==> src/rtl/fpu_round_pipe.sv <==
// Elastic two-stage IEEE rounding unit: stage 1 captures mantissa/L/G/S, stage 2 holds the rounded result.
// Optional macro ROUND_STATS_EN adds a saturating counter of inexact output transfers.
module fpu_round_pipe #(
  parameter int MAN_W = 24,
  parameter int EXT_W = 3
) (
  input  logic             CLK,
  input  logic             RST,
  input  logic             in_valid,
  output logic             in_ready,
  input  logic [MAN_W-1:0] in_mant,
  input  logic [EXT_W-1:0] in_ext,
  input  logic             in_sticky,
  input  logic             in_sign,
  input  logic [2:0]       in_rmode,
`ifdef ROUND_STATS_EN
  input  logic             stat_clr,
  output logic [15:0]      stat_inexact,
`endif
  output logic             out_valid,
  input  logic             out_ready,
  output logic [MAN_W-1:0] out_mant,
  output logic             out_carry,
  output logic             out_inexact,
  output logic             out_mode_err
);

  localparam logic [2:0] RM_RNE = 3'b000;
  localparam logic [2:0] RM_RTZ = 3'b001;
  localparam logic [2:0] RM_RUP = 3'b010;
  localparam logic [2:0] RM_RDN = 3'b011;
  localparam logic [2:0] RM_RMM = 3'b100;

  localparam logic [MAN_W-1:0] ONE_POINT_ZERO = {1'b1, {(MAN_W-1){1'b0}}};

  function automatic logic round_inc(input logic [2:0] mode, input logic sign,
                                     input logic l, input logic g, input logic s);
    case (mode)
      RM_RNE:  return g & (l | s);
      RM_RTZ:  return 1'b0;
      RM_RUP:  return !sign & (g | s);
      RM_RDN:  return sign & (g | s);
      RM_RMM:  return g;
      default: return 1'b0;
    endcase
  endfunction

  function automatic logic mode_reserved(input logic [2:0] mode);
    return (mode > RM_RMM);
  endfunction

  // Returns {carry, mantissa}; a carry renormalises the mantissa to 1.000...
  function automatic logic [MAN_W:0] round_mant(input logic [MAN_W-1:0] mant, input logic inc);
    logic [MAN_W:0] sum;
    sum = {1'b0, mant} + {{MAN_W{1'b0}}, inc};
    if (sum[MAN_W]) return {1'b1, ONE_POINT_ZERO};
    return sum;
  endfunction

  logic             vld_p1_q, vld_p1_d;
  logic [MAN_W-1:0] mant_p1_q, mant_p1_d;
  logic             sign_p1_q, sign_p1_d;
  logic [2:0]       rmode_p1_q, rmode_p1_d;
  logic             guard_p1_q, guard_p1_d;
  logic             sticky_p1_q, sticky_p1_d;

  logic             vld_p2_q, vld_p2_d;
  logic [MAN_W-1:0] mant_p2_q, mant_p2_d;
  logic             carry_p2_q, carry_p2_d;
  logic             inexact_p2_q, inexact_p2_d;
  logic             moderr_p2_q, moderr_p2_d;

  logic             adv1, adv2;
  logic             inc_p1;
  logic [MAN_W:0]   rounded_p1;

  assign adv2     = !vld_p2_q | out_ready;
  assign adv1     = !vld_p1_q | adv2;
  assign in_ready = adv1;

  // Stage 0 -> 1: capture operand and collapse extension bits into G and S
  always_comb begin
    vld_p1_d    = vld_p1_q;
    mant_p1_d   = mant_p1_q;
    sign_p1_d   = sign_p1_q;
    rmode_p1_d  = rmode_p1_q;
    guard_p1_d  = guard_p1_q;
    sticky_p1_d = sticky_p1_q;
    if (adv1) begin
      vld_p1_d = in_valid;
      if (in_valid) begin
        mant_p1_d   = in_mant;
        sign_p1_d   = in_sign;
        rmode_p1_d  = in_rmode;
        guard_p1_d  = in_ext[EXT_W-1];
        sticky_p1_d = (|in_ext[EXT_W-2:0]) | in_sticky;
      end
    end
  end

  always_ff @(posedge CLK or posedge RST) begin
    if (RST) vld_p1_q <= 1'b0;
    else     vld_p1_q <= vld_p1_d;
  end

  always_ff @(posedge CLK) begin
    mant_p1_q   <= mant_p1_d;
    sign_p1_q   <= sign_p1_d;
    rmode_p1_q  <= rmode_p1_d;
    guard_p1_q  <= guard_p1_d;
    sticky_p1_q <= sticky_p1_d;
  end

  assign inc_p1     = round_inc(rmode_p1_q, sign_p1_q, mant_p1_q[0], guard_p1_q, sticky_p1_q);
  assign rounded_p1 = round_mant(mant_p1_q, inc_p1);

  // Stage 1 -> 2: apply increment; registers drive the outputs directly
  always_comb begin
    vld_p2_d     = vld_p2_q;
    mant_p2_d    = mant_p2_q;
    carry_p2_d   = carry_p2_q;
    inexact_p2_d = inexact_p2_q;
    moderr_p2_d  = moderr_p2_q;
    if (adv2) begin
      vld_p2_d = vld_p1_q;
      if (vld_p1_q) begin
        mant_p2_d    = rounded_p1[MAN_W-1:0];
        carry_p2_d   = rounded_p1[MAN_W];
        inexact_p2_d = guard_p1_q | sticky_p1_q;
        moderr_p2_d  = mode_reserved(rmode_p1_q);
      end
    end
  end

  always_ff @(posedge CLK or posedge RST) begin
    if (RST) begin
      vld_p2_q     <= 1'b0;
      mant_p2_q    <= '0;
      carry_p2_q   <= 1'b0;
      inexact_p2_q <= 1'b0;
      moderr_p2_q  <= 1'b0;
    end else begin
      vld_p2_q     <= vld_p2_d;
      mant_p2_q    <= mant_p2_d;
      carry_p2_q   <= carry_p2_d;
      inexact_p2_q <= inexact_p2_d;
      moderr_p2_q  <= moderr_p2_d;
    end
  end

  assign out_valid    = vld_p2_q;
  assign out_mant     = mant_p2_q;
  assign out_carry    = carry_p2_q;
  assign out_inexact  = inexact_p2_q;
  assign out_mode_err = moderr_p2_q;

`ifdef ROUND_STATS_EN
  logic [15:0] stat_q, stat_d;

  // Clear wins over a coincident increment; count saturates at all-ones
  always_comb begin
    stat_d = stat_q;
    if (stat_clr)
      stat_d = '0;
    else if (vld_p2_q && out_ready && inexact_p2_q && (stat_q != 16'hFFFF))
      stat_d = stat_q + 16'd1;
  end

  always_ff @(posedge CLK or posedge RST) begin
    if (RST) stat_q <= '0;
    else     stat_q <= stat_d;
  end

  assign stat_inexact = stat_q;
`endif

endmodule

==> config.mk <==
export PLATFORM = ihp-sg13g2
export DESIGN_NAME = fpu_round_pipe
export DESIGN_NICKNAME = d
export VERILOG_FILES = /design/src/rtl/fpu_round_pipe.sv
export SDC_FILE = /design/constraint.sdc
export NUM_CORES = 1
export LEC_CHECK = 0
export ABC_CLOCK_PERIOD_IN_PS = 3300
export BUFFER_PORTS_ARGS = -buffer_cell sg13g2_buf_1
export CAP_MARGIN = 10
export CORE_UTILIZATION = 60
export DETAILED_ROUTE_END_ITERATION = 8
export GPL_ROUTABILITY_DRIVEN = 0
export GPL_TIMING_DRIVEN = 0
export PLACE_DENSITY = 0.87
export SLEW_MARGIN = 5
export SYNTH_ARGS = -nofsm -noshare
export SYNTH_HDL_FRONTEND = slang
export SYNTH_SLANG_ARGS = --single-unit
export TNS_END_PERCENT = 50
==> constraint.sdc <==
create_clock -name CLK -period 3.3 [get_ports CLK]
set_input_delay 0.165 -clock CLK [delete_from_list [all_inputs] [get_ports CLK]]
set_output_delay 0.165 -clock CLK [all_outputs]
set_load 0.005 [all_outputs]
After elaboration in Yosys (flattened, before gate mapping)
Cells that the tools add are included.

storage, ports and cells
  bits in latches = 0
  bits of input ports = 36
  bits in registers = 59
  ROM bits = 0
  bits in writable memories = 0
  memories = 0

operators by class
  multiplexer cells = 4
  add/sub/neg operators = 1
  reduce and logical (&&, ||, !) cells = 7
  shifts and indexed selects = 0
  eq/ne operators = 3
  divide/modulo/power cells = 0
  bitwise operators = 8
  multiply operators = 0
  order comparisons = 1

operators by type and width
  operator            number
  $mux 25             2
  $add 24x1->25       1
  $eq 3x2->1 const B  2
  $or 1x1->1          5
  $pmux 1 s4          1
  $reduce_and 2->1    2
  $and 1x1->1         3
  $eq 3x3->1 const B  1
  $gt 3x3->1 const B  1
  $logic_not 1->1     3
  $logic_not 3->1     1
  $reduce_or 2->1     1
  $mux 1              1

Depth between registers and ports, before layout
Gate-level depths: netlist of run 1.

  depth after elaboration = 6
  depth in mapped cells = 7

Worst setup path before layout of run 1
Ideal clock, no wire load.

  path kind = reg2reg
  start = register mant_p1_q[11]
  end = register mant_p2_q[19], in the netlist out_mant[19]
  stages on the path, launching flop included = 7
  path slack = 2184 ps
  data arrival time = 996 ps
  cell sequence = dfrbpq_1 -> nand4_1 -> nor4_2 -> nand3_1 -> buf_4 -> or4_1 -> nand3_1

between the ends
  longest elaborated chain between the ends = 3

ends and longest elaborated chain
  item                    RTL line  RTL
  start, declared         61        logic [MAN_W-1:0] mant_p1_q, mant_p1_d;
  start signal, assigned  107       mant_p1_q <= mant_p1_d;
  $add 24x1->25 *         55        sum = {1'b0, mant} + {{MAN_W{1'b0}}, inc};
  $mux 1                  56        if (sum[MAN_W]) return {1'b1, ONE_POINT_ZERO};
  $mux 25 *               57        return sum;
  end signal, assigned    144       mant_p2_q <= mant_p2_d;
  end, declared           68        logic [MAN_W-1:0] mant_p2_q, mant_p2_d;

Mark *: on every way between the ends. The rest lies on a longest branch, timed or not.
A chain may end at the register's enable or synchronous reset.

Worst setup path after layout of run 1
  start = register vld_p2_q, in the netlist out_valid
  end = register mant_p2_q[2], in the netlist out_mant[2]

between the ends
  longest elaborated chain between the ends = 3

ends and longest elaborated chain
  item                        RTL line  RTL
  start, declared             67        logic vld_p2_q, vld_p2_d;
  start signal, assigned      143       vld_p2_q <= vld_p2_d;
  $logic_not 1->1             77        assign adv2 = !vld_p2_q | out_ready;
  $or 1x1->1                  77
  $reduce_and 2->1 (no line)  -

Every way passes these cells.

==> impl_metrics.yaml, run 1 <==
status:
  status: "complete, but fails checks"
  violated_checks: "max-fanout violations"
layout:
  final_layout_size_suffix_gt1_share_pct: 5.50
  syn_to_final_growth_pct: 25.7
  nets: 506
  final_common_cell: "buf_1"
  insertedDiodeCount: 0
  most_frequent_cells_in_the_layout: "103 x buf_1, 59 x dfrbpq_1, 42 x nand3_1, 33 x nand2_1, 30 x tiehi"
  final_core_util_pct: 77.6
detailed_routing:
  ant_nets: 0
  detail_route.iter0.violations: 231
  remaining_drc_errors: 0
  vias_per_cell: 6.31
  first_pass_iters: 4
  metal3RoutedLength_mm: 5.07
  drt-total-wl_mm: 12.8
  drt-wirelength-per-cell_um: 27.0
  wl_metal2_mm: 6.29
  routed-via-count: 2985
  metal4RoutedLength_mm: 1.37
synth:
  ys_warn_count: 1
  synth_xor_area_share_pct: 0.259
  post_synth_mux_area_share_pct: 9.44
  synth_sequential_area_ratio_pct: 51.7
  syn_inst: 324
  synth_area_um2: 5600
  ys_ff_latch: 59
  synthSimpleGateAreaFrac_pct: 26.8
  synthesis.area_per_instance_um2: 17.3
  main_combinational_cell_family_by_area_after_synthesis: "simple AND/OR/NAND/NOR gates"
  yosysUniqueCellTypes: 30
  synth_compound_area_share_pct: 7.32
worst_setup_path:
  worst_path_most_repeated_cell: "buf_1"
  startpoint_type: "flop"
  timing_worst_setup_path_type: "flop to flop"
  crit_slowest_cell: "buf_1"
  crit_chain: "nand2b_1 -> and2_1 -> buf_1 -> buf_1 -> buf_1 -> buf_1 -> nand4_1 -> nand3_1"
  endpoint_kind: "flop"
  cp_data_required_time_ps: 3500
  critical_path_arrival_ps: 1670
  timing.critical_path.fanout_max: 8
  path_delay_family: "buffers and inverters"
  timing.critical_path.buf_inv: 4
  maximum_cell_stage_delay_along_the_critical_path_ps: 220
  ff2ff_setup_slack_ps: 1840
clock_network:
  cts_tree: "done"
  htreeDepth: 4
  insertion_delay_ps: 330
  cts.clk_slew.worst_paths_ps: 30
  cts_root_buf: "buf_4"
  clock_sinks: 59
  cts_resized: 0
  cts_made_buffers: 17
  cts_max_path_buffers: 2
  cts_setup_buffers: 0
place:
  dp_slack_ps: 1820
  port_buffers: 64
  place.detailed.hpwl_mm: 9.35
timing:
  final.setup.worst_slack_ps: 1840
  rsz0062_at_grt: "no"
  finalCritPeriodShare_pct: 44.3
  timing.max_slew.rel_slack_pct: 89.5
  final.min_clock_period_ps: 1460
  fanout_violations: 1
  max_clock_freq_ghz: 0.683
  worst_clock_skew_ps: 6.28
  worst-slew-pin-transition_ps: 264
  slew_violations: 0
  final.hold.worst_slack_ps: 21.7
  finalSetupTns_ps: 0
  final-hold-violation-count: 0
  count_of_endpoints_failing_setup_in_the_final_report: 0
worst_hold_path:
  hold_path.class: "input pin to flop"
power:
  power.switching_uw: 451
  portion_of_total_power_attributed_to_combinational_logic_pct: 15.7
  max-vdd-ir-drop_uv: 3360
  clock_power_share_pct: 27.4
  power.internal_mw: 1.64
  switching_share_pct: 21.6
  seq_power_share_pct: 56.9
  p_per_area_nw_per_um2: 297
  cellLeakagePower_nw: 177
global_route:
  gr-usage-all-layers_pct: 10.1
  first_global_vias: 2805
  grt_max_degree: 17
  grt_first_pass_wirelength_mm: 19.1
  globalRouteOverflowTotal: 0
  antenna_violations_before_repair: 0
floorplan:
  die_area_um2: 17300
  tap-cell-count: 0
  rows: 25
  die_width_um: 132
  initial_utilization_pct: 61.7
  ios: 65
  core-area_um2: 9070
  y_dimension_of_the_die_um: 132
run:
  drv.max_cap_violation_count: 0
==> routing by layer <==
metal | vias to the layer above | share of wire [%] | track usage, %
Metal5 | - | 0.13 | 0
Metal4 | 4 | 11 | 0.465
Metal3 | 192 | 40 | 14.5
Metal2 | 1317 | 49 | 27.4
Metal1 | 1472 | - | -
==> Yosys cell counts <==
library cell	count	share of area [%]
buf_8	1	0.42
and2_1	15	2.4
xnor2_1	1	0.26
nor2b_1	6	0.97
mux2_1	28	9.1
a221oi_1	1	0.26
nor2_1	14	1.8
nor4_1	2	0.39
nand3b_1	3	0.68
nand3_1	42	6.8
mux2_2	1	0.36
and4_1	4	1.0
nand4_1	12	2.3
nor4_2	1	0.39
o21ai_1	22	3.6
inv_1	10	0.97
a21o_1	6	1.4
dfrbpq_1	59	52
and3_1	4	0.91
tiehi	1	0.13
nand2_2	1	0.19
buf_1	16	2.1
a21oi_1	6	0.97
buf_2	4	0.65
buf_4	1	0.26
a22oi_1	6	1.2
nand2b_1	3	0.49
or4_1	7	1.8
nor3_1	14	2.3
nand2_1	33	4.3
==> timing repair <==
| action | 4_1_cts | 5_1_grt |
|---|---|---|
| hold endpoints to repair | 1 | 10 |
| endpoints found under the setup margin | 0 | 0 |
| hold buffers | 1 | 10 |
==> cells by family after synthesis <==
kind of cell | after synthesis
and+or+nand+nor | 161
DFF | 59
AOI/OAI and AO/OA | 41
buffers and inverters | 32
muxes | 29
xor gates and xnor gates | 1
other | 1
==> stage by stage <==
stage	power, mW	cells	cell area (µm²)
4_1_cts	2.09	463	6870
3_3_place_gp	1.48	417	6270
2_1_floorplan	1.37	353	5810
3_5_place_dp	1.51	440	6440
5_1_grt	2.18	473	7040
6_report	2.09	473	7040
==> power by group through the flow <==
stage | combinational (mW) | sequential [mW] | clock, mW
3_5_place_dp | 0.312 | 1.20 | 0
2_1_floorplan | 0.185 | 1.18 | 0
6_report | 0.329 | 1.19 | 0.572
3_3_place_gp | 0.283 | 1.19 | 0
5_1_grt | 0.363 | 1.20 | 0.616
4_1_cts | 0.318 | 1.19 | 0.582
==> final cells by class <==
class / count / area (µm²)
Buffer: 22 / 191
Clock buffer: 17 / 392
Clock inverter: 5 / 27.2
Fill cell: 377 / 2040
Inverter: 10 / 54.4
Multi-Input combinational cell: 232 / 2450
Sequential cell: 59 / 2890
Tie cell: 30 / 218
Timing Repair Buffer: 98 / 811
==> worst paths after layout <==
path                         startpoint       endpoint  cells after the start
min reg2reg                out_mode_err   out_mode_err                      2
min in group asynchronous           RST   out_mant[12]                      3
max                           out_valid    out_mant[2]                      8
min                         in_mant[17]  mant_p1_q[17]                      2
max in group asynchronous           RST    out_mant[6]                      4
max reg2reg                   out_valid    out_mant[2]                      8
No activity file was read; power rests on OpenSTA's default activity.
==> inputs of run 2 (changes only) <==
- ABC_CLOCK_PERIOD_IN_PS: 3300 -> 1190
- CORE_UTILIZATION: 60 -> 50
- PLACE_DENSITY: 0.87 -> 0.77
- clock period: 3.3 -> 1.19 ns (I/O delays scaled with it)
==> impl_metrics.yaml, run 2 (synthesis results as in run 1) <==
layout:
  final_common_cell: "buf_1"
  total_of_fill_cells_in_the_finished_design: 414
  finalInstanceArea_um2: 8180
  most_frequent_cells_in_the_layout: "137 x buf_1, 43 x dfrbpq_1, 42 x nand3_1, 34 x dlygate4sd3_1"
  regArea_um2: 2920
  nets: 588
  insertedDiodeCount: 0
  final_layout_size_suffix_gt1_share_pct: 13.5
  syn_to_final_growth_pct: 46.2
  multi_input_area_um2: 2480
clock_network:
  cts.clk_slew.worst_paths_ps: 30
  cts_max_path_buffers: 2
  cts_root_buf: "buf_4"
  cts_tree: "done"
  clock_sinks: 59
  htreeDepth: 4
  insertion_delay_ps: 340
  cts_made_buffers: 17
floorplan:
  tap-cell-count: 0
  core-area_um2: 10700
  ios: 65
  y_dimension_of_the_die_um: 141
  rows: 27
  die_width_um: 141
  initial_utilization_pct: 52.2
  die_area_um2: 19800
timing:
  finalSetupTns_ps: -810
  final.min_clock_period_ps: 1320
  worst-slew-pin-transition_ps: 260
  final.setup.worst_slack_ps: -135
  count_of_endpoints_failing_setup_in_the_final_report: 12
  slew_violations: 0
  fanout_violations: 1
  rsz0062_at_grt: "yes"
  timing.max_slew.rel_slack_pct: 89.6
  final-hold-violation-count: 0
  finalCritPeriodShare_pct: 111
  max_clock_freq_ghz: 0.755
  worst_clock_skew_ps: 5.64
detailed_routing:
  routed-via-count: 3611
  first_pass_iters: 4
  remaining_drc_errors: 0
  vias_per_cell: 6.51
  wl_metal2_mm: 7.91
  metal4RoutedLength_mm: 2.15
  ant_nets: 0
  detail_route.iter0.violations: 428
  drt-total-wl_mm: 16.2
  drt-wirelength-per-cell_um: 29.2
  metal3RoutedLength_mm: 6.01
run:
  drv.max_cap_violation_count: 0
status:
  status: "complete, but fails checks"
  violated_checks: "max-fanout violations, negative setup slack"
worst_setup_path:
  startpoint_type: "flop"
  timing.critical_path.fanout_max: 6
  timing.critical_path.buf_inv: 0
  crit_chain: "nand4_1 -> nor4_2 -> and4_1 -> nand3_1 -> a22oi_1"
  r2r_end: "out_mant[23]"
  critical_path_arrival_ps: 1530
  ff2ff_setup_slack_ps: -130
  cp_data_required_time_ps: 1390
  crit_slowest_cell: "nor4_2"
  endpoint_kind: "flop"
  critical_path_depth: 5
  maximum_cell_stage_delay_along_the_critical_path_ps: 250
  reg2reg_depth: 5
  path_delay_family: "simple AND/OR/NAND/NOR gates"
  rr_startpoint: "mant_p1_q[6]"
  timing_worst_setup_path_type: "flop to flop"
place:
  dp_slack_ps: -226
  port_buffers: 64
  postPlaceCellArea_um2: 6440
  place.detailed.hpwl_mm: 9.61
power:
  max-vdd-ir-drop_uv: 6850
  post-layout-total-power_mw: 6.26
  p_per_area_nw_per_um2: 765
  cellLeakagePower_nw: 236
worst_hold_path:
  hold_path.class: "input pin to flop"
  holdPathEnd: "mant_p1_q[0]"
  hold_start: "in_mant[0]"
  worstHoldPathCells: 3
global_route:
  first_global_vias: 3118
  gr-usage-all-layers_pct: 9.97
  grt_max_degree: 17
  antenna_violations_before_repair: 0
  grt_first_pass_wirelength_mm: 21.5
  globalRouteOverflowTotal: 0
-- run 2: cell type report --
type / count / share of cell area, %
Multi-Input combinational cell: 232 / 30.4
Clock buffer: 17 / 4.79
Timing Repair Buffer: 183 / 22.7
Clock inverter: 5 / 0.333
Buffer: 19 / 2.77
Inverter: 10 / 0.665
Sequential cell: 59 / 35.7
Tie cell: 30 / 2.66
-- run 2: worst register-to-register path, stage delays in order (launching register included) --
cell      delay, ps
dfrbpq_2        220
nand4_1         220
nor4_2          250
and4_1          240
nand3_1         150
a22oi_1         110
-- run 2: worst max path at each step --
stage | endpoint | slack, ps | start
2_1_floorplan | out_mant[19] | 70 | mant_p1_q[11]
3_3_place_gp | out_carry | -110 | mant_p1_q[9]
3_5_place_dp | out_mant[2] | -230 | out_valid
4_1_cts | out_carry | -40 | mant_p1_q[9]
5_1_grt | out_mant[9] | -160 | guard_p1_q
6_report | out_mant[23] | -130 | mant_p1_q[6]
-- run 2: repair_timing --
item	in CTS	in global routing
hold buffers	34	0
endpoints found under the hold margin	32	0
pin swaps	16	39
resized for setup	43	35
endpoints found under the setup margin	42	51
setup buffers	16	50
-- run 2: metrics by stage --
stage | hold slack (ps) | cells | util (%)
after CTS | 248 | 510 | 71.5
final | 274 | 555 | 76.3
after global routing | 239 | 555 | 76.3
after floorplan | 156 | 353 | -
after detailed placement | 229 | 441 | 60.1
after global placement | 244 | 417 | 58.4
-- run 2: where the power goes --
| part | switching (mW) | internal (mW) |
|---|---|---|
| Sequential | 0.198 | 3.12 |
| Combinational | 0.635 | 0.693 |
| Clock | 0.583 | 1.02 |
-- run 2: routing by layer --
metal | vias up | track usage (%) | share of wire (%)
Metal1 | 1630 | - | -
Metal2 | 1640 | 26.9 | 49
Metal3 | 317 | 14.0 | 37
Metal4 | 24 | 0.634 | 13
Metal5 | - | 0 | 0.88
==> inputs of run 3 (changes only) <==
- CORE_UTILIZATION: 50 -> 51
- CTS_BUF_LIST: default -> sg13g2_buf_4 sg13g2_buf_8
- PLACE_DENSITY: 0.77 -> 0.79
==> impl_metrics.yaml, run 3 (synthesis results as in run 1) <==
power:
  p_per_area_nw_per_um2: 776
  cellLeakagePower_nw: 233
  max-vdd-ir-drop_uv: 10300
worst_setup_path:
  path_delay_family: "compound AO/OA/AOI/OAI gates"
  timing.critical_path.fanout_max: 4
  timing.critical_path.buf_inv: 3
  maximum_cell_stage_delay_along_the_critical_path_ps: 210
  critical_path_arrival_ps: 1500
  crit_slowest_cell: "nand3_1"
  startpoint_type: "flop"
  cp_data_required_time_ps: 1400
  timing_worst_setup_path_type: "flop to flop"
  crit_chain: "buf_1 -> nor2b_1 -> o21ai_1 -> nand3_1 -> buf_2 -> buf_2 -> a221oi_1 -> a21o_1"
  worst_path_most_repeated_cell: "buf_2"
  endpoint_kind: "flop"
clock_network:
  cts_tree: "done"
  htreeDepth: 4
  cts_made_buffers: 17
  cts_root_buf: "buf_4"
  cts_max_path_buffers: 2
  insertion_delay_ps: 340
  cts.clk_slew.worst_paths_ps: 30
  clock_sinks: 59
global_route:
  gr-usage-all-layers_pct: 9.76
  globalRouteOverflowTotal: 0
  globalRoutemetal2Util_pct: 26.6
  grt_first_pass_wirelength_mm: 21.2
  grt_max_degree: 17
  busiest_layer: "Metal2"
  first_global_vias: 3146
  metal3_usage_pct: 13.4
  antenna_violations_before_repair: 0
  metal4_usage_pct: 0.575
detailed_routing:
  remaining_drc_errors: 0
  metal3RoutedLength_mm: 6.07
  wl_metal2_mm: 7.83
  first_pass_iters: 5
  vias_per_cell: 6.55
  drt-total-wl_mm: 16.2
  ant_nets: 0
  drt-wirelength-per-cell_um: 29.3
  metal4RoutedLength_mm: 2.12
  routed-via-count: 3620
  detail_route.iter0.violations: 361
layout:
  most_frequent_cells_in_the_layout: "133 x buf_1, 42 x nand3_1, 42 x dfrbpq_1, 34 x dlygate4sd3_1, 31 x nand2_1"
  syn_to_final_growth_pct: 46.2
  insertedDiodeCount: 0
  final_common_cell: "buf_1"
  nets: 586
  fin_cells: 553
  final_layout_size_suffix_gt1_share_pct: 14.1
worst_hold_path:
  hold_path.class: "input pin to async pin"
timing:
  finalCritPeriodShare_pct: 109
  worst-slew-pin-transition_ps: 268
  final.setup.worst_slack_ps: -102
  rsz0062_at_grt: "yes"
  count_of_endpoints_failing_setup_in_the_final_report: 21
  fanout_violations: 1
  final.min_clock_period_ps: 1290
  slew_violations: 0
  final.hold.worst_slack_ps: 277
  final-hold-violation-count: 0
  timing.max_slew.rel_slack_pct: 89.3
  max_clock_freq_ghz: 0.774
  worst_clock_skew_ps: 12.0
floorplan:
  core-area_um2: 10600
  y_dimension_of_the_die_um: 140
  die_area_um2: 19500
  die_width_um: 140
  ios: 65
  rows: 27
  initial_utilization_pct: 52.6
  tap-cell-count: 0
place:
  placed_cells_incl_taps: 441
  place.detailed.hpwl_mm: 9.70
  port_buffers: 64
status:
  violated_checks: "max-fanout violations, negative setup slack"
  status: "complete, but fails checks"
run:
  drv.max_cap_violation_count: 0
[run 3: what timing repair did]
action | 4_1_cts | 5_1_grt
gates resized for setup | 48 | 33
setup buffers | 30 | 35
hold buffers | 34 | 0
pin swaps | 16 | 36
setup endpoints to repair | 41 | 50
hold endpoints to repair | 32 | 0
[run 3: final cells by class]
cell class	instances	area (µm²)
Clock inverter	5	27.2
Clock buffer	17	392
Buffer	19	227
Timing Repair Buffer	181	1860
Inverter	10	54.4
Tie cell	30	218
Sequential cell	59	2920
Multi-Input combinational cell	232	2480
Fill cell	386	2450
[run 3: final timing paths]
path                              start       endpoint  slack, ps  cells after the start
setup / recovery             guard_p1_q    out_mant[0]       -100                      8
hold / removal                      RST    out_mant[9]        280                      4
setup reg to reg             guard_p1_q    out_mant[0]       -100                      8
hold reg to reg            out_mode_err   out_mode_err        280                      2
max in group asynchronous           RST   out_mant[10]        810                      4
min in group CLK            in_mant[21]  mant_p1_q[21]        280                      3
[run 3: worst register-to-register path: cells and delay by family, from the launching register on]
| kind | cells | stage delay, ps |
|---|---|---|
| simple gates | 2 | 280 |
| flops | 1 | 200 |
| compound gates | 3 | 370 |
| buf+inv | 3 | 310 |
[run 3: per-layer routing]
layer   share of wire, %  vias up
Metal1                 -     1634
Metal2                48     1649
Metal3                37      315
Metal4                13       22
Metal5               1.3        -
[run 3: power by group]
group	internal, mW	total, mW	switching, mW
Clock	1.02	1.64	0.613
Combinational	0.735	1.38	0.650
Sequential	3.12	3.33	0.207
Total	4.88	6.35	1.47
[run 3: through the flow]
| step | area [µm²] | utilization, % | setup slack [ps] | power, mW | TNS (ps) |
|---|---|---|---|---|---|
| floorplan | 5810 | - | 74.1 | 3.79 | 0 |
| global placement | 6270 | 59.0 | -142 | 4.10 | -647 |
| detailed placement | 6440 | 60.6 | -243 | 4.20 | -5170 |
| CTS | 7770 | 73.1 | -10.8 | 6.02 | -18.4 |
| global route | 8180 | 77.0 | -193 | 6.58 | -2970 |
| finish | 8180 | 77.0 | -102 | 6.35 | -1040 |
